## src/rtl/bspi_slave.sv

```systemverilog
// Boot-config SPI slave: receives 48-bit frames (16-bit header + 32-bit data)
// over an asynchronous SPI link and turns them into single-word memory writes
// or reads. Every SPI input is synchronized into the clk domain. Edges are found
// from the synchronized history.
`timescale 1ns/1ps
module bspi_slave #(
  parameter int ADDR_W = 11,
  parameter int SYNC_N = 2
) (
  input  logic              clk,
  input  logic              rst_n,
  input  logic              bcf,
  input  logic              scs,
  input  logic              sck,
  input  logic              sdi,
  output logic              sdo,
  output logic              mem_we,
  output logic              mem_re,
  output logic [ADDR_W-1:0] mem_addr,
  output logic [31:0]       mem_wdata,
  input  logic [31:0]       mem_rdata,
  output logic              busy,
  output logic              err
);

  typedef enum logic [2:0] {
    IDLE, HDR, WR_DATA, RD_REQ, RD_WAIT, RD_DATA, DRAIN
  } state_t;

  state_t            state_q, state_d;
  logic [SYNC_N-1:0] scs_sync_q, scs_sync_d;
  logic [SYNC_N-1:0] sck_sync_q, sck_sync_d;
  logic [SYNC_N-1:0] sdi_sync_q, sdi_sync_d;
  logic              scs_prev_q, scs_prev_d;
  logic              sck_prev_q, sck_prev_d;
  logic [5:0]        bit_cnt_q, bit_cnt_d;
  logic [31:0]       shift_q, shift_d;
  logic [ADDR_W-1:0] mem_addr_q, mem_addr_d;
  logic [31:0]       mem_wdata_q, mem_wdata_d;
  logic              mem_we_q, mem_we_d;
  logic              err_q, err_d;

  logic scs_s, sck_s, sdi_s;
  logic scs_fall, sck_rise, sck_fall, abort;

  assign scs_s    = scs_sync_q[SYNC_N-1];
  assign sck_s    = sck_sync_q[SYNC_N-1];
  assign sdi_s    = sdi_sync_q[SYNC_N-1];
  assign scs_fall = scs_prev_q & ~scs_s;
  assign sck_rise = sck_s & ~sck_prev_q;
  assign sck_fall = sck_prev_q & ~sck_s;
  // A deselect or a dropped boot-config enable kills any frame still collecting
  assign abort    = scs_s | ~bcf;

  // Synchronizer chains and the one-deep history used for edge detection
  always_comb begin
    scs_sync_d    = scs_sync_q;
    sck_sync_d    = sck_sync_q;
    sdi_sync_d    = sdi_sync_q;
    scs_sync_d[0] = scs;
    sck_sync_d[0] = sck;
    sdi_sync_d[0] = sdi;
    for (int i = 1; i < SYNC_N; i++) begin
      scs_sync_d[i] = scs_sync_q[i-1];
      sck_sync_d[i] = sck_sync_q[i-1];
      sdi_sync_d[i] = sdi_sync_q[i-1];
    end
    scs_prev_d = scs_s;
    sck_prev_d = sck_s;
  end

  // Frame sequencing: shifting, header decode, memory strobes and abort handling
  always_comb begin
    state_d     = state_q;
    bit_cnt_d   = bit_cnt_q;
    shift_d     = shift_q;
    mem_addr_d  = mem_addr_q;
    mem_wdata_d = mem_wdata_q;
    mem_we_d    = 1'b0;
    err_d       = 1'b0;
    case (state_q)
      IDLE: begin
        if (scs_fall && bcf) begin
          state_d   = HDR;
          bit_cnt_d = 6'd0;
        end
      end
      HDR: begin
        if (abort) begin
          err_d   = 1'b1;
          state_d = IDLE;
        end else if (sck_rise) begin
          shift_d   = {shift_q[30:0], sdi_s};
          bit_cnt_d = bit_cnt_q + 6'd1;
          if (bit_cnt_q == 6'd15) begin
            if (shift_q[14]) begin
              mem_addr_d = ADDR_W'({shift_q[9:0], sdi_s});
              state_d    = shift_q[13] ? RD_REQ : WR_DATA;
            end else begin
              err_d   = 1'b1;
              state_d = DRAIN;
            end
          end
        end
      end
      WR_DATA: begin
        if (abort) begin
          err_d   = 1'b1;
          state_d = IDLE;
        end else if (sck_rise) begin
          shift_d   = {shift_q[30:0], sdi_s};
          bit_cnt_d = bit_cnt_q + 6'd1;
          if (bit_cnt_q == 6'd47) begin
            mem_we_d    = 1'b1;
            mem_wdata_d = {shift_q[30:0], sdi_s};
            state_d     = DRAIN;
          end
        end
      end
      RD_REQ: begin
        if (abort) begin
          err_d   = 1'b1;
          state_d = IDLE;
        end else begin
          state_d = RD_WAIT;
          if (sck_rise) bit_cnt_d = bit_cnt_q + 6'd1;
        end
      end
      RD_WAIT: begin
        if (abort) begin
          err_d   = 1'b1;
          state_d = IDLE;
        end else begin
          shift_d = mem_rdata;
          state_d = RD_DATA;
          if (sck_rise) bit_cnt_d = bit_cnt_q + 6'd1;
        end
      end
      RD_DATA: begin
        // The trailing header fall must not shift away bit 31 before the master samples it
        if (abort) begin
          err_d   = 1'b1;
          state_d = IDLE;
        end else if (sck_rise) begin
          bit_cnt_d = bit_cnt_q + 6'd1;
          if (bit_cnt_q == 6'd47) state_d = DRAIN;
        end else if (sck_fall && (bit_cnt_q > 6'd16)) begin
          shift_d = {shift_q[30:0], 1'b0};
        end
      end
      DRAIN: begin
        if (scs_s) state_d = IDLE;
      end
      default: state_d = IDLE;
    endcase
  end

  // State and datapath registers; reset parks the synchronizers at an idle bus
  always_ff @(posedge clk or negedge rst_n) begin
    if (!rst_n) begin
      state_q     <= IDLE;
      scs_sync_q  <= '1;
      sck_sync_q  <= '1;
      sdi_sync_q  <= '0;
      scs_prev_q  <= 1'b1;
      sck_prev_q  <= 1'b1;
      bit_cnt_q   <= 6'd0;
      shift_q     <= 32'd0;
      mem_addr_q  <= '0;
      mem_wdata_q <= 32'd0;
      mem_we_q    <= 1'b0;
      err_q       <= 1'b0;
    end else begin
      state_q     <= state_d;
      scs_sync_q  <= scs_sync_d;
      sck_sync_q  <= sck_sync_d;
      sdi_sync_q  <= sdi_sync_d;
      scs_prev_q  <= scs_prev_d;
      sck_prev_q  <= sck_prev_d;
      bit_cnt_q   <= bit_cnt_d;
      shift_q     <= shift_d;
      mem_addr_q  <= mem_addr_d;
      mem_wdata_q <= mem_wdata_d;
      mem_we_q    <= mem_we_d;
      err_q       <= err_d;
    end
  end

  assign sdo       = (state_q == RD_DATA) & shift_q[31];
  assign mem_re    = (state_q == RD_REQ);
  assign busy      = (state_q != IDLE);
  assign mem_we    = mem_we_q;
  assign mem_addr  = mem_addr_q;
  assign mem_wdata = mem_wdata_q;
  assign err       = err_q;

endmodule
```

## config.mk

```make
export PLATFORM = asap7
export DESIGN_NAME = bspi_slave
export DESIGN_NICKNAME = d
export VERILOG_FILES = /design/src/rtl/bspi_slave.sv
export SDC_FILE = /design/constraint.sdc
export NUM_CORES = 1
export LEC_CHECK = 0
export BUFFER_PORTS_ARGS = -buffer_cell BUFx4_ASAP7_75t_R
export CAP_MARGIN = 20
export CORE_MARGIN = 1
export CORE_UTILIZATION = 61
export CORNER = TC
export DETAILED_ROUTE_END_ITERATION = 6
export GPL_ROUTABILITY_DRIVEN = 0
export GPL_TIMING_DRIVEN = 1
export PLACE_DENSITY_LB_ADDON = 0.08
export SYNTH_ARGS = -nofsm -noshare
export SYNTH_HDL_FRONTEND = slang
export SYNTH_SLANG_ARGS = --single-unit
```

## constraint.sdc

```tcl
# times in ps, capacitances in fF
create_clock -name clk -period 760 [get_ports clk]
set_input_delay 76 -clock clk [delete_from_list [all_inputs] [get_ports clk]]
set_output_delay 76 -clock clk [all_outputs]
set_load 0.5 [all_outputs]
```

## asap7_excerpts/config.mk

```make
# From asap7/config.mk (excerpt)
# A value set with ?= is a default, which the design's own settings replace.
export DONT_USE_CELLS          = *x1p*_ASAP7* *xp*_ASAP7*
export DONT_USE_CELLS          += SDF* ICG*
export IO_PLACER_H             ?= M4
export IO_PLACER_V             ?= M5
export PLACE_DENSITY ?= 0.60
export MIN_ROUTING_LAYER       ?= M2
export MIN_CLK_ROUTING_LAYER   ?= M4
export MAX_ROUTING_LAYER       ?= M7
```

## asap7_excerpts/tech.lef

```lef
# From asap7/lef/asap7_tech_1x_201209.lef (excerpt)
LAYER M1
  TYPE ROUTING ;
  DIRECTION VERTICAL ;
  PITCH 0.036 ;
  WIDTH 0.018 ;
END M1
LAYER M2
  TYPE ROUTING ;
  DIRECTION HORIZONTAL ;
  WIDTH 0.018 ;
  PITCH 0.045 0.036 ;
END M2
LAYER M3
  TYPE ROUTING ;
  DIRECTION VERTICAL ;
  PITCH 0.036 ;
  WIDTH 0.018 ;
END M3
LAYER M4
  TYPE ROUTING ;
  DIRECTION HORIZONTAL ;
  PITCH 0.048 ;
  WIDTH 0.024 ;
END M4
LAYER M5
  TYPE ROUTING ;
  DIRECTION VERTICAL ;
  PITCH 0.048 ;
  WIDTH 0.024 ;
END M5
LAYER M6
  TYPE ROUTING ;
  DIRECTION HORIZONTAL ;
  PITCH 0.064 ;
  WIDTH 0.032 ;
END M6
LAYER M7
  TYPE ROUTING ;
  DIRECTION VERTICAL ;
  PITCH 0.064 ;
  WIDTH 0.032 ;
  TYPE ROUTING ;
  DIRECTION VERTICAL ;
END M7
# From asap7/lef/asap7sc7p5t_28_R_1x_220121a.lef (excerpt)
SITE asap7sc7p5t
  CLASS CORE ;
  SIZE 0.054 BY 0.270 ;
END asap7sc7p5t
```

## asap7_excerpts/setRC.tcl

```tcl
# From asap7/setRC.tcl (excerpt)
# kohm/um and fF/um, for estimates until the routed wires are extracted.
set_layer_rc -layer M2 -resistance 4.62311E-02 -capacitance 1.84542E-01
set_layer_rc -layer M3 -resistance 3.63251E-02 -capacitance 1.53955E-01
set_layer_rc -layer M4 -resistance 2.03083E-02 -capacitance 1.89434E-01
set_layer_rc -layer M5 -resistance 1.93005E-02 -capacitance 1.71593E-01
set_layer_rc -layer M6 -resistance 1.18619E-02 -capacitance 1.76146E-01
set_layer_rc -layer M7 -resistance 1.25311E-02 -capacitance 1.47030E-01
set_wire_rc -signal -resistance 3.23151E-02 -capacitance 1.73323E-01
set_wire_rc -clock -resistance 5.13971E-02 -capacitance 1.44549E-01
```

## asap7_excerpts/cells.lib

```liberty
/* Excerpt of the cell library that the flow read, with its values unchanged. Cells: for some kinds
   of gate, the type with the most total area after synthesis (run 1). Some cells of the worst setup
   path after synthesis (run 1) are included. Delay tables are given for some arcs of that path. Of
   an arc's conditions, only those that set its delay on the path are kept. Units and nominal
   conditions, the same in each file, are given once. Other cells, attributes and tables are
   omitted. */
/* asap7/lib/NLDM/asap7sc7p5t_AO_RVT_TT_nldm_211120.lib.gz */
library (asap7sc7p5t_AO_RVT_TT_nldm_211120) {
  delay_model : table_lookup;
  capacitive_load_unit (1,ff);
  leakage_power_unit : "1pW";
  time_unit : "1ps";
  voltage_unit : "1V";
  nom_temperature : 25;
  nom_voltage : 0.7;
  operating_conditions (PVT_0P7V_25C) {
    process : 1;
    temperature : 25;
    voltage : 0.7;
  }
  lu_table_template (delay_template_7x7_x1) {
    variable_1 : input_net_transition;
    variable_2 : total_output_net_capacitance;
  }
  cell (AO32x1_ASAP7_75t_R) {
    area : 0.11664;
    pin (Y) {
      direction : output;
      function : "(A1 * A2 * A3) + (B1 * B2)";
      timing () {
        related_pin : "A3";
        timing_sense : positive_unate;
        timing_type : combinational;
        when : "(A1 * A2 * B1 * !B2)";
        cell_fall (delay_template_7x7_x1) {
          index_1 ("5, 10, 20, 40, 80, 160, 320");
          index_2 ("0.72, 1.44, 2.88, 5.76, 11.52, 23.04, 46.08");
          values ( \
            "29.8476, 33.2984, 38.9763, 49.0875, 68.1397, 105.643, 180.383", \
            "31.2542, 34.6926, 40.4249, 50.5347, 69.5734, 107.084, 181.827", \
            "33.9202, 37.3671, 43.119, 53.2238, 72.2815, 109.783, 184.532", \
            "39.0819, 42.5311, 48.2796, 58.3978, 77.4599, 114.929, 189.676", \
            "47.4396, 51.0664, 56.99, 67.2338, 86.3645, 123.878, 198.647", \
            "59.7563, 63.6549, 69.8468, 80.3318, 99.6069, 137.228, 211.989", \
            "78.2717, 82.5525, 89.1797, 100.038, 119.548, 157.238, 232.072" \
          );
        }
      }
    }
    pin (A1) {
      direction : input;
      capacitance : 0.502399;
    }
    pin (A2) {
      direction : input;
      capacitance : 0.416872;
    }
    pin (A3) {
      direction : input;
      capacitance : 0.465327;
    }
    pin (B1) {
      direction : input;
      capacitance : 0.443051;
    }
    pin (B2) {
      direction : input;
      capacitance : 0.401133;
    }
  }
  cell (AOI21x1_ASAP7_75t_R) {
    area : 0.11664;
    leakage_power () {
      value : 126.959;
    }
    pin (Y) {
      direction : output;
      function : "(!A1 * !B) + (!A2 * !B)";
    }
    pin (A1) {
      direction : input;
      capacitance : 1.11252;
    }
    pin (A2) {
      direction : input;
      capacitance : 0.963289;
    }
    pin (B) {
      direction : input;
      capacitance : 1.13437;
    }
  }
}
/* asap7/lib/NLDM/asap7sc7p5t_OA_RVT_TT_nldm_211120.lib.gz */
library (asap7sc7p5t_OA_RVT_TT_nldm_211120) {
  lu_table_template (delay_template_7x7_x1) {
    variable_1 : input_net_transition;
    variable_2 : total_output_net_capacitance;
  }
  cell (OA21x2_ASAP7_75t_R) {
    area : 0.10206;
    leakage_power () {
      value : 177.822;
    }
    pin (Y) {
      direction : output;
      function : "(A1 * B) + (A2 * B)";
    }
    pin (A1) {
      direction : input;
      capacitance : 0.554684;
    }
    pin (A2) {
      direction : input;
      capacitance : 0.584891;
    }
    pin (B) {
      direction : input;
      capacitance : 0.572654;
    }
  }
  cell (OAI21x1_ASAP7_75t_R) {
    area : 0.11664;
    pin (Y) {
      direction : output;
      function : "(!A1 * !A2) + (!B)";
      timing () {
        related_pin : "A1";
        timing_sense : negative_unate;
        timing_type : combinational;
        cell_rise (delay_template_7x7_x1) {
          index_1 ("5, 10, 20, 40, 80, 160, 320");
          index_2 ("0.72, 1.44, 2.88, 5.76, 11.52, 23.04, 46.08");
          values ( \
            "10.3316, 13.1814, 18.8372, 30.0249, 52.3277, 96.8692, 185.869", \
            "11.8486, 14.727, 20.4185, 31.5702, 53.9106, 98.4307, 187.404", \
            "14.9952, 18.023, 23.7343, 34.8714, 57.1136, 101.681, 190.586", \
            "19.4931, 23.4895, 30.292, 41.7025, 63.7443, 108.134, 197.146", \
            "25.6414, 30.8957, 39.9554, 54.438, 77.4349, 121.961, 210.727", \
            "34.0132, 41.0289, 53.0984, 72.1754, 102.44, 149.52, 238.686", \
            "46.4748, 55.475, 71.1027, 96.6761, 136.315, 198.535, 293.891" \
          );
        }
      }
    }
    pin (A1) {
      direction : input;
      capacitance : 1.1124;
    }
    pin (A2) {
      direction : input;
      capacitance : 0.952497;
    }
    pin (B) {
      direction : input;
      capacitance : 1.25069;
    }
  }
}
/* asap7/lib/NLDM/asap7sc7p5t_SEQ_RVT_TT_nldm_220123.lib */
library (asap7sc7p5t_SEQ_RVT_TT_nldm_220123) {
  cell (DFFASRHQNx1_ASAP7_75t_R) {
    area : 0.37908;
    leakage_power () {
      value : 288.555;
    }
    pin (QN) {
      direction : output;
      function : "IQN";
    }
    pin (CLK) {
      direction : input;
      capacitance : 0.462899;
    }
    pin (D) {
      direction : input;
      capacitance : 0.561679;
    }
    pin (RESETN) {
      direction : input;
      capacitance : 0.73979;
    }
    pin (SETN) {
      direction : input;
      capacitance : 1.07945;
    }
    ff (IQN,IQNN) {
      clear : "!SETN";
      clocked_on : "CLK";
      next_state : "!D";
      preset : "!RESETN";
    }
  }
}
/* asap7/lib/NLDM/asap7sc7p5t_SIMPLE_RVT_TT_nldm_211120.lib.gz */
library (asap7sc7p5t_SIMPLE_RVT_TT_nldm_211120) {
  lu_table_template (delay_template_7x7_x1) {
    variable_1 : input_net_transition;
    variable_2 : total_output_net_capacitance;
  }
  cell (AND2x2_ASAP7_75t_R) {
    area : 0.08748;
    leakage_power () {
      value : 149.786;
    }
    pin (Y) {
      direction : output;
      function : "(A * B)";
    }
    pin (A) {
      direction : input;
      capacitance : 0.483326;
    }
    pin (B) {
      direction : input;
      capacitance : 0.526322;
    }
  }
  cell (NAND2x1_ASAP7_75t_R) {
    area : 0.08748;
    pin (Y) {
      direction : output;
      function : "(!A) + (!B)";
      timing () {
        related_pin : "A";
        timing_sense : negative_unate;
        timing_type : combinational;
        cell_fall (delay_template_7x7_x1) {
          index_1 ("5, 10, 20, 40, 80, 160, 320");
          index_2 ("0.72, 1.44, 2.88, 5.76, 11.52, 23.04, 46.08");
          values ( \
            "7.47976, 9.5856, 13.7298, 21.9732, 38.4309, 71.3278, 137.124", \
            "8.81233, 10.9406, 15.108, 23.3538, 39.8414, 72.7334, 138.525", \
            "10.6367, 13.1409, 17.5877, 25.8649, 42.3261, 75.2554, 141.041", \
            "13.2224, 16.3091, 21.5071, 30.6774, 47.2905, 80.2345, 145.816", \
            "16.2852, 20.5129, 27.1652, 38.1793, 56.6533, 89.7456, 155.222", \
            "19.0939, 25.0875, 34.4201, 48.9438, 71.4605, 108.493, 174.931", \
            "19.7212, 28.5903, 42.0332, 62.3251, 92.2146, 137.981, 212.166" \
          );
        }
      }
    }
    pin (A) {
      direction : input;
      capacitance : 0.990183;
    }
    pin (B) {
      direction : input;
      capacitance : 0.990331;
    }
  }
}
```

After elaboration in Yosys (flattened, before gate mapping)
Cells that the tools add are included.
{"block": "totals", "word_cells": 95, "out_inout_bits": 48, "reg_bits": 94, "latchBits": 0, "romBits": 0, "mem_count": 0, "input_bits": 38, "ram_bits": 0}
{"block": "op_classes", "mux": 34, "n_addsub": 1, "bitwise_logic": 10, "order_cmp": 1, "div": 0, "reduce_logical": 15, "multipliers": 0, "shifts": 0, "eq_ne": 22}
{"operator": "2-to-1 mux 32 bit", "count": 6}
{"operator": "case mux 32 bit (3 select lines)", "count": 1}
{"operator": "2-to-1 mux 3 bit", "count": 11}
{"operator": "2-to-1 mux 6 bit", "count": 3}
{"operator": "case mux 3 bit (6 select lines)", "count": 1}
{"operator": "!= test 2 bit, second input constant", "count": 8}
{"operator": "case mux 6 bit (2 select lines)", "count": 1}
{"operator": "2-to-1 mux 1 bit", "count": 10}
{"operator": "== test 3 bit, second input constant", "count": 3}
{"operator": "AND reduction 4 bit", "count": 2}
{"operator": "AND reduction 7 bit", "count": 1}
{"operator": "adder 6 x 1 -> 6 bit, second input constant", "count": 1}
{"operator": "== test 3 x 2 -> 1 bit, second input constant", "count": 2}
{"operator": "== test 6 x 4 -> 1 bit, second input constant", "count": 1}
{"operator": "== test 6 bit, second input constant", "count": 1}
{"operator": "greater-than comparator 6 x 5 -> 1 bit, second input constant", "count": 1}
{"operator": "!= test 3 x 1 -> 1 bit, second input constant", "count": 2}
{"operator": "!= test 3 bit, second input constant", "count": 2}
{"operator": "AND reduction 6 bit", "count": 1}
{"operator": "nonzero test 3 bit", "count": 2}
{"operator": "inverter 1 bit", "count": 5}
{"operator": "AND reduction 5 bit", "count": 1}
{"operator": "OR reduction 5 bit", "count": 1}
{"operator": "AND 1 bit", "count": 4}
{"operator": "9 further kinds", "count": 12}

Logic depth before layout (Yosys ltp)
Gate-level depths: netlist (run 1).
{"block": "depth", "depth_word": 7, "depth_mapped": 8, "mapped_depth_nobuf": 6}

Worst setup path after synthesis (run 1)
No wires, ideal clock.
{"block": "synth_path", "kind": "input-to-reg", "start": "in bcf", "end": "reg shift_q[0]", "path_buffers": 3, "t_arrival_ps": 279.1, "setup_slack_ps": 462.1, "stages": 8, "cell_sequence": "NAND2x1 BUFx2 OR3x1 AO32x1 BUFx3 BUFx2 OAI21x1 OA21x2"}
{"block": "synth_between", "elab_chain_cells": 4, "elab_cells_between_ends": 6, "cone_classes": "eq/ne: 3; bitwise: 2; reduce/logical: 1"}
{"item": "from (decl)", "line": "12", "rtl": "input logic bcf,"}
{"item": "inverter 1 bit (*)", "line": "53", "rtl": "assign abort = scs_s | ~bcf;"}
{"item": "bitwise OR 1 bit (*)", "line": "53"}
{"item": "!= test 2 bit (no line)"}
{"item": "AND reduction 7 bit (no line) (*)"}
{"item": "to (signal assigned)", "line": "181", "rtl": "shift_q <= shift_d;"}
{"item": "to (decl)", "line": "37", "rtl": "logic [31:0] shift_q, shift_d;"}
Every way passes the cells marked *; elsewhere a longest branch is shown, timed or not.
A chain may end at the register's enable or synchronous reset.

Final worst setup path (run 1)
{"block": "layout_path", "start": "reg state_q[2]", "end": "reg shift_q[13]"}
{"block": "layout_between", "elab_chain_cells": 4, "elab_cells_between_ends": 14, "cone_classes": "eq/ne: 10; mux: 1; reduce/logical: 3"}
{"item": "from (decl)", "line": "30", "rtl": "state_t state_q, state_d;"}
{"item": "from (signal assigned)", "line": "174", "rtl": "state_q <= state_d;"}
{"item": "== test 3 x 2 -> 1 bit or == test 3 x 1 -> 1 bit (tied branches)", "line": "81", "rtl": "case (state_q)"}
{"item": "OR reduction 2 bit (no line)"}
{"item": "!= test 2 bit (no line) (tied with other cells)"}
{"item": "AND reduction 7 bit (no line)"}
Parallel ways exist; a longest one is shown, timed or not.

Use of the excerpt's cells after synthesis (run 1)
{"cell_type": "DFFASRHQNx1", "count": 94, "area_um2": 35.634}
{"cell_type": "OA21x2", "count": 50, "area_um2": 5.103}
{"cell_type": "OAI21x1", "count": 40, "area_um2": 4.666}
{"cell_type": "AOI21x1", "count": 33, "area_um2": 3.849}
{"cell_type": "AND2x2", "count": 37, "area_um2": 3.237}
{"cell_type": "NAND2x1", "count": 18, "area_um2": 1.575}
{"cell_type": "AO32x1", "count": 2, "area_um2": 0.233}
{"cell_type": "other types (26)", "count": 204, "area_um2": 15.732}
{"cell_type": "total", "count": 478, "area_um2": 70.028}

Slew, load and delay along the worst setup path after synthesis (run 1)
No wires, ideal clock.
{"block": "synth_path_start", "kind": "input-to-reg", "input_arrival_ps": 76.0}
{"cell_type": "NAND2x1", "pins": "A to Y", "edge_in_out": "rise to fall", "input_transition_ps": 0.0, "load_cap_fF": 1.09, "cell_delay_ps": 7.2}
{"cell_type": "BUFx2", "pins": "A to Y", "edge_in_out": "fall to fall", "input_transition_ps": 17.6, "load_cap_fF": 5.53, "cell_delay_ps": 30.7}
{"cell_type": "OR3x1", "pins": "C to Y", "edge_in_out": "fall to fall", "input_transition_ps": 23.0, "load_cap_fF": 0.46, "cell_delay_ps": 30.4}
{"cell_type": "AO32x1", "pins": "A3 to Y", "edge_in_out": "fall to fall", "input_transition_ps": 10.7, "load_cap_fF": 0.63, "cell_delay_ps": 31.0}
{"cell_type": "BUFx3", "pins": "A to Y", "edge_in_out": "fall to fall", "input_transition_ps": 11.4, "load_cap_fF": 4.30, "cell_delay_ps": 22.9}
{"cell_type": "BUFx2", "pins": "A to Y", "edge_in_out": "fall to fall", "input_transition_ps": 14.4, "load_cap_fF": 10.97, "cell_delay_ps": 38.8}
{"cell_type": "OAI21x1", "pins": "A1 to Y", "edge_in_out": "fall to rise", "input_transition_ps": 40.7, "load_cap_fF": 0.57, "cell_delay_ps": 18.8}
{"cell_type": "OA21x2", "pins": "B to Y", "edge_in_out": "rise to rise", "input_transition_ps": 21.0, "load_cap_fF": 0.56, "cell_delay_ps": 23.2}
{"block": "synth_capture", "t_arrival_ps": 279.1, "required_ps": 741.2, "setup_slack_ps": 462.1}

==> flow_summary.toml, run 1 <==
[worst_setup_path]
end_kind = "register"
worstSetupStartpointType = "register"
critPathMaxFanout = 33
cp.arrival_ps = 505
required_ps = 808
critPathKind = "reg -> reg"

[finish]
final_cell_area_um2 = 84.5
antenna_cells = 0
synthToLayoutAreaGrowth_pct = 20.7
nNetsFinal = 678
drive_gt1_share_pct = 31.9

[yosys]
synthSimpleGateAreaFrac_pct = 15.6
syn_avg_cell_area_um2 = 0.147
yosys_most_used_dff = "DFFASRHQNx1"
ys_seq_elements = 94
synth_top_area_share_pct = 50.9
ys_warn_count = 1
synthAdderAreaFrac_pct = 0
synth_common_cells = "DFFASRHQNx1, INVx1, OA21x2"
synth_top_area_cell = "DFFASRHQNx1"
synth_cell_types = 33
synth_area_um2 = 70.0
yosys-top-cells-area = "DFFASRHQNx1, OA21x2, OAI21x1"
synth_xor_area_share_pct = 0.458
ys_seq_area_share_pct = 50.9
async_flop_share_pct = 100
synth_compound_area_share_pct = 25.6
synth_comb_area_leader = "compound AO/OA/AOI/OAI gates"
synth_most_common_cell = "DFFASRHQNx1"
syn-instance-count = 478

[sta]
worst_pin_slew_ps = 250
finalCritPeriodShare_pct = 60.0
fin_ws_ps = 304
maxSlewViolCount = 0
finClkSkew_ps = 4.35
slew_headroom_pct = 21.9
fin_setup_tns_ps = 0
layout_min_cycle_time_ps = 456
setup_violations = 0
fmax_mhz = 2190
rsz0062_at_grt = "false"
hold_violations = 0

[route]
via_count = 4775
routed_wl_um = 1280
first_pass_iters = 4
vias_per_cell = 6.60
drt_iter0_drc = 172
routedWlPerCell_um = 1.77
drc = 0
wl_m2_um = 433
wl_m4_um = 138
postRouteAntennaNets = 0
wl_m3_um = 655

[placement]
dpl.hpwl_um = 926
port_buffers = 85
post_dp_cell_area_um2 = 82.9
dp_slack_ps = 311

[floorplanning]
start_util_pct = 62.5
ios = 86
die_h_um = 12.7
coreArea_um2 = 112
die_area_um2 = 162
fp-row-count = 39
fp.dieW_um = 12.7

[hold_path]
hp-class = "in -> reg"

[clock_network]
numCtsBuffers = 9
ctsHoldBuffers = 0
path_clk_slew_ps = 26
cts_setup_buffers = 0
ctsResizeCount = 0
clock-sinks = 94
tritoncts = "done"
insertion_delay_ps = 65
cts_buffer_depth = 2
cts-root-buf = "BUFx4"
ctsHtreeMaxLevel = 3

[global_routing]
grt_usage_pct = 9.95
grt_pass1_vias = 4478
grt_pass1_wl_um = 2130
grt.overflow.total = 0
grt_max_degree = 95

[pwr]
p_seq_share_pct = 40.7
p_clk_share_pct = 16.2
p_leak_nw = 69.2
sw_frac_of_total_pct = 40.2
ir_worst_vdd_uv = 2950
p_comb_share_pct = 43.0
power.internal_uw = 302
p_per_area_nw_per_um2 = 5980
switching_power_uw = 203

[run]
cap_violations = 0

[outcome]
status = "finished, final reports clean"
cell usage in the layout, fill, tap and decap left out, types with 8 or more instances in the layout:
cell,synthesis,routed
AOI21x1,33,33
DFFASRHQNx1,94,94
AND3x1,8,8
INVx1,60,60
OAI21x1,40,40
NOR2x1,36,36
NAND2x1,18,18
BUFx4,0,94
OA21x2,50,50
AO21x1,34,34
TIEHIx1,1,94
AND2x2,37,37
logic make-up (layout without fill, tap and decap cells):
| logic type | Yosys count | in the layout |
|---|---|---|
| buffers and inverters | 92 | 166 |
| flip-flops | 94 | 94 |
| AO/OA/AOI/OAI | 167 | 167 |
| XOR/XNOR | 2 | 2 |
| other | 1 | 94 |
| AND/OR/NAND/NOR | 122 | 122 |
final timing paths:
check | startpoint | to | slack (ps) | cells after the start
worst min register to register | scs_sync_q[0] | scs_sync_q[1] | 46 | 1
min in group asynchronous | rst_n | bit_cnt_q[1] | 48 | 1
worst max-delay path | state_q[2] | shift_q[13] | 304 | 5
max in group asynchronous | rst_n | scs_sync_q[1] | 627 | 1
worst min-delay path | scs | scs_sync_q[0] | 15 | 1
worst max register to register | state_q[2] | shift_q[13] | 304 | 5
area by class of cell:
class	count	area (µm²)
multi-input cells	291	29.2
well taps	78	2.27
clock buffers	13	1.41
repair buffers	88	8.94
inverters	62	2.74
flip-flops and latches	94	35.6
clock inverters	3	0.219
fillers	582	27.5
tie cells	94	4.11
metal layers:
| metal | share of wire (%) | GRT usage (%) |
|---|---|---|
| M2 | 34 | 22.3 |
| M6 | 0 | 0 |
| M7 | 0 | 0 |
| M4 | 11 | 2.47 |
| M3 | 51 | 20.5 |
| M5 | 4.4 | 3.81 |
sequential cells by signal, indices dropped and copies added (netlist names):
name	cells
mem_wdata	32
shift_q	32
mem_addr	11
bit_cnt_q	6
state_q	3
sck_sync_q	2
scs_sync_q	2
sdi_sync_q	2
err	1
mem_we	1
sck_prev_q	1
scs_prev_q	1
power groups by stage:
stage                     sequential (mW)  combinational (mW)  clock [mW]
after floorplan                     0.197               0.207           0
after detailed placement            0.210               0.216           0
after CTS                           0.206               0.217      0.0824
final                               0.206               0.218      0.0822
after global routing                0.208               0.228      0.0869
after global placement              0.209               0.212           0
per-stage QoR:
| step | utilization [%] | hold slack (ps) | std cells | power [mW] |
|---|---|---|---|---|
| floorplan | - | 46.6 | 571 | 0.404 |
| global placement | 74.0 | 47.7 | 707 | 0.421 |
| detailed placement | 74.0 | 47.4 | 707 | 0.426 |
| CTS | 75.5 | 14.1 | 723 | 0.505 |
| global route | 75.5 | 11.0 | 723 | 0.523 |
| finish | 75.5 | 15.0 | 723 | 0.506 |
critical path, stage by stage (launching register included):
cell and delay (ps):
DFFASRHQNx1 100, INVx1 39, OR3x1 34, AO32x2 111, OR2x2 96, OA21x2 41
(Power assumes the default switching activity.)
==> run 2: changes to the inputs <==
Settings changed: ABC_AREA from default to 1, CORE_UTILIZATION 61 to 52.
Clock period 760 ps to 390 ps, I/O delays scaled along.
==> run 2 against run 1 <==
Compared with the run above: the run now ends with negative hold slack unresolved; sequential share of layout area down 2.6 points; design area up 6.6%; largest power group unchanged; synthesized cell count up 13%; area after synthesis up 7.3%; power up 94%; largest cell class unchanged; die area up 22%; critical path type unchanged; critical endpoint is now shift_q[7].
==> flow_summary.toml, run 2 <==
[outcome]
status = "finished with violations"
violations = "negative hold slack"

[global_routing]
grt_usage_pct = 8.69
grt.overflow.total = 0
grt_max_degree = 76
grt_pass1_wl_um = 2240
grt_pass1_vias = 4797

[clock_network]
clock-sinks = 94
cts-root-buf = "BUFx4"
cts_buffer_depth = 2
ctsResizeCount = 0
ctsHtreeMaxLevel = 3
path_clk_slew_ps = 30
insertion_delay_ps = 67
tritoncts = "done"
numCtsBuffers = 9

[placement]
port_buffers = 85
post_dp_cell_area_um2 = 88.0
dpl.hpwl_um = 923

[floorplanning]
die_h_um = 14.0
ios = 86
fp.dieW_um = 14.0
die_area_um2 = 197
fp-row-count = 44
coreArea_um2 = 142
start_util_pct = 52.8

[yosys]
synth_area_um2 = 75.2
yosys-top-cells-area = "DFFASRHQNx1, OAI21x1, NAND2x1"
yosys_most_used_dff = "DFFASRHQNx1"
ys_warn_count = 1
syn-instance-count = 538
ys_seq_area_share_pct = 47.4
async_flop_share_pct = 100
syn_avg_cell_area_um2 = 0.140
synth_common_cells = "INVx1, DFFASRHQNx1, OAI21x1"
synth_cell_types = 29
synth_top_area_share_pct = 47.4
ys_seq_elements = 94
synth_most_common_cell = "INVx1"
synth_top_area_cell = "DFFASRHQNx1"

[worst_setup_path]
crit_chain = "INVx3, NAND2x1, NOR2x1, OAI21x1, NAND2x2, OR2x2, BUFx6f, OAI21x1"
critPathMaxFanout = 19
required_ps = 437
cp_slowest_cell = "DFFASRHQNx1"
worstSetupStartpointType = "register"
cpMostUsedCell = "OAI21x1"
slowest_delay_ps = 104
end_kind = "register"
cp.arrival_ps = 402
critPathKind = "reg -> reg"

[run]
cap_violations = 0

[finish]
nNetsFinal = 751
layout_common_cells = "INVx1, DFFASRHQNx1, TIEHIx1, BUFx4, OAI21x1"
layout_commonest_cell = "INVx1"
final_cell_area_um2 = 90.1
antenna_cells = 0
drive_gt1_share_pct = 23.0
synthToLayoutAreaGrowth_pct = 19.8

[route]
wl_m3_um = 652
drt_iter0_drc = 140
postRouteAntennaNets = 0
drc = 0
wl_m4_um = 106
first_pass_iters = 3
wl_m2_um = 491
routed_wl_um = 1300
routedWlPerCell_um = 1.61
vias_per_cell = 6.15
via_count = 4957

[sta]
slew_headroom_pct = 25.3
holdWs_ps = -14.0
setup_violations = 0
rsz0062_at_grt = "false"
fin_setup_tns_ps = 0
maxSlewViolCount = 0
worst_pin_slew_ps = 239
layout_min_cycle_time_ps = 355
finalCritPeriodShare_pct = 90.9
hold_violations = 5
fmax_mhz = 2820
finClkSkew_ps = 5.75

[pwr]
p_leak_nw = 70.7
ir_worst_vdd_uv = 4150
p_per_area_nw_per_um2 = 10900

[hold_path]
hp-class = "in -> async"
==> run 2: cell families after synthesis <==
logic type,Yosys count,share of synthesized area (%)
AOI/OAI and AO/OA,168,24.1
and+or+nand+nor,142,17.6
xor gates and xnor gates,2,0.427
other,1,0.0582
buffers and inverters,131,10.5
DFF,94,47.4
==> run 2: path summary, 6_finish.rpt <==
check,startpoint,to,slack (ps),cells past startpoint
hold reg to reg,sck_sync_q[0],sck_sync_q[1],43,1
min in group clk,scs,scs_sync_q[0],10,3
setup reg to reg,state_q[0],shift_q[7],35,8
max in group asynchronous,rst_n,shift_q[18],274,2
setup / recovery,state_q[0],shift_q[7],35,8
hold / removal,rst_n,state_q[0],-14,1
==> run 2: per-layer routing <==
| metal | vias up | part of all wire (%) | GRT usage, % |
|---|---|---|---|
| M7 | - | 0 | 0 |
| M6 | 0 | 0 | 0 |
| M5 | 0 | 3.5 | 2.48 |
| M4 | 55 | 8.2 | 3.09 |
| M3 | 247 | 50 | 17.6 |
| M2 | 2733 | 38 | 19.4 |
| M1 | 1922 | - | - |
==> run 2: where the power goes <==
group	internal [mW]	leakage [nW]	switching, mW
Clock	0.0505	1.76	0.102
Sequential	0.288	16.3	0.0442
Combinational	0.175	52.7	0.321
==> run 2: area by class of cell <==
type	instances	area, µm²
multi-input combinational	312	31.6
fill	830	52.3
inverter	101	4.49
tie	94	4.11
clock buffer	9	0.919
sequential	94	35.6
clock inverter	7	0.598
timing repair buffer	101	10.1
tap	88	2.57
==> run 2: stage by stage <==
stage	hold WS, ps	setup WS [ps]	total power, mW	util [%]	instances
after floorplan	12.3	106	0.817	-	631
after global placement	47.1	49.7	0.833	61.8	783
after detailed placement	47.6	40.8	0.837	61.8	783
after CTS	2.16	38.2	0.988	63.2	806
after global routing	1.59	22.7	1.02	63.2	806
final	-14.0	35.5	0.981	63.2	806
==> run 2: critical path, delay by kind of cell, from the launching register on <==
kind                   cells  cell delay, ps
DFF                        1             104
AOI/OAI and AO/OA          2              41
buffers and inverters      2              65
and+or+nand+nor            4             111
==> run 2: what timing repair did <==
item / 4_1_cts / 5_1_grt
setup buffers: 0 / 0
hold buffers: 7 / 0
endpoints found under the hold margin: 4 / 0
==> run 3: changes to the inputs <==
Settings changed: RECOVER_POWER from default to 50.
==> run 3 against run 2 <==
Compared with the run above: the run ends with max-slew violations unresolved; non-clock buffer count unchanged; sequential power barely moved; die area unchanged; via count unchanged; design area about the same; sequential cell count unchanged; core utilization about the same; setup slack is essentially flat; largest cell class unchanged; largest power group unchanged.
==> flow_summary.toml, run 3 (synthesis gave the netlist of run 2 again) <==
[clock_network]
tritoncts = "done"
clock-sinks = 94
ctsResizeCount = 0
path_clk_slew_ps = 30
cts-root-buf = "BUFx4"
ctsHtreeMaxLevel = 3
numCtsBuffers = 9
insertion_delay_ps = 67
cts_buffer_depth = 2

[finish]
nNetsFinal = 751
layout_commonest_cell = "INVx1"
layout_common_cells = "INVx1, DFFASRHQNx1, TIEHIx1, BUFx4, OAI21x1"
synthToLayoutAreaGrowth_pct = 19.8
drive_gt1_share_pct = 23.0
antenna_cells = 0

[sta]
finClkSkew_ps = 5.75
finalCritPeriodShare_pct = 90.9
rsz0062_at_grt = "false"
fmax_mhz = 2820
layout_min_cycle_time_ps = 354
fin_setup_tns_ps = 0
slew_headroom_pct = -18.6
maxSlewViolCount = 76
hold_violations = 0
setup_violations = 0
worst_pin_slew_ps = 379
holdWs_ps = 9.55

[worst_setup_path]
end_kind = "register"
critPathMaxFanout = 19
critPathKind = "reg -> reg"
cp.arrival_ps = 402
critPathBufInv = 2
cp_slowest_cell = "DFFASRHQNx1"
worstSetupStartpointType = "register"
cp_top_family = "simple AND/OR/NAND/NOR gates"
required_ps = 437
crit_chain = "INVx3, NAND2x1, NOR2x1, OAI21x1, NAND2x2, OR2x2, BUFx6f, OAI21x1"
cpMostUsedCell = "OAI21x1"
slowest_delay_ps = 104

[route]
routed_wl_um = 1300
wl_m3_um = 652
via_count = 4957
dr.max_layer_used = "M5"
postRouteAntennaNets = 0
wl_m4_um = 106
vias_per_cell = 6.15
wl_m2_um = 491
drt_iter0_drc = 140
first_pass_iters = 3
drc = 0
routedWlPerCell_um = 1.61

[hold_path]
hp-class = "in -> reg"

[placement]
dpl.hpwl_um = 923
port_buffers = 85

[pwr]
ir_worst_vdd_uv = 4150
p_leak_nw = 70.6
p_per_area_nw_per_um2 = 10900

[global_routing]
grt_usage_pct = 8.69
grt_pass1_wl_um = 2240
grt_pass1_vias = 4797
grt.overflow.total = 0
grt_max_degree = 76

[floorplanning]
die_h_um = 14.0
die_area_um2 = 197
fp-row-count = 44
coreArea_um2 = 142
start_util_pct = 52.8
fp.dieW_um = 14.0
ios = 86

[run]
cap_violations = 0

[outcome]
violations = "max-slew violations"
status = "finished with violations"
-- run 3: layout make-up --
cell class | count | area [µm²]
clock inverter | 7 | 0.598
tie | 94 | 4.11
inverter | 101 | 4.49
fill | 832 | 52.4
clock buffer | 9 | 0.919
timing repair buffer | 101 | 10.1
sequential | 94 | 35.6
multi-input combinational | 312 | 31.6
tap | 88 | 2.57
-- run 3: repair_timing --
item                      4_1_cts  5_1_grt
setup buffers                   0        0
hold buffers                    7        0
hold endpoints to repair        4        0
-- run 3: final timing paths --
kind	startpoint	end	slack [ps]	cells past startpoint
worst max-delay path	state_q[0]	shift_q[7]	36	8
worst min-delay path	scs	scs_sync_q[0]	10	3
worst max register to register	state_q[0]	shift_q[7]	36	8
worst min register to register	sck_sync_q[0]	sck_sync_q[1]	43	1
max in group asynchronous	rst_n	shift_q[18]	188	2
min in group asynchronous	rst_n	state_q[0]	24	1
-- run 3: stage by stage --
stage	instance area, µm²	setup slack, ps	instances	power [mW]	util, %
2_1_floorplan	79.2	106	631	0.817	-
3_3_place_gp	88.0	49.7	783	0.833	61.8
3_5_place_dp	88.0	40.8	783	0.837	61.8
4_1_cts	90.1	38.2	806	0.988	63.2
5_1_grt	90.0	22.7	806	1.03	63.2
6_report	90.0	35.5	806	0.981	63.2
-- run 3: metal layers --
layer,track usage (%),up-vias
M1,-,1922
M2,19.4,2733
M3,17.6,247
M4,3.09,55
M5,2.48,0
M6,0,0
M7,0,-
-- run 3: power by group --
| part | internal [mW] | switching [mW] | total, mW |
|---|---|---|---|
| Combinational | 0.175 | 0.321 | 0.496 |
| Sequential | 0.288 | 0.0442 | 0.332 |
| Clock | 0.0505 | 0.102 | 0.153 |
-- run 3: worst register-to-register path, stage by stage, from the launching register on --
cell and delay, ps:
DFFASRHQNx1 104, INVx3 25, NAND2x1 23, NOR2x1 26, OAI21x1 22, NAND2x2 12, OR2x2 50, BUFx6f 43
OAI21x1 29
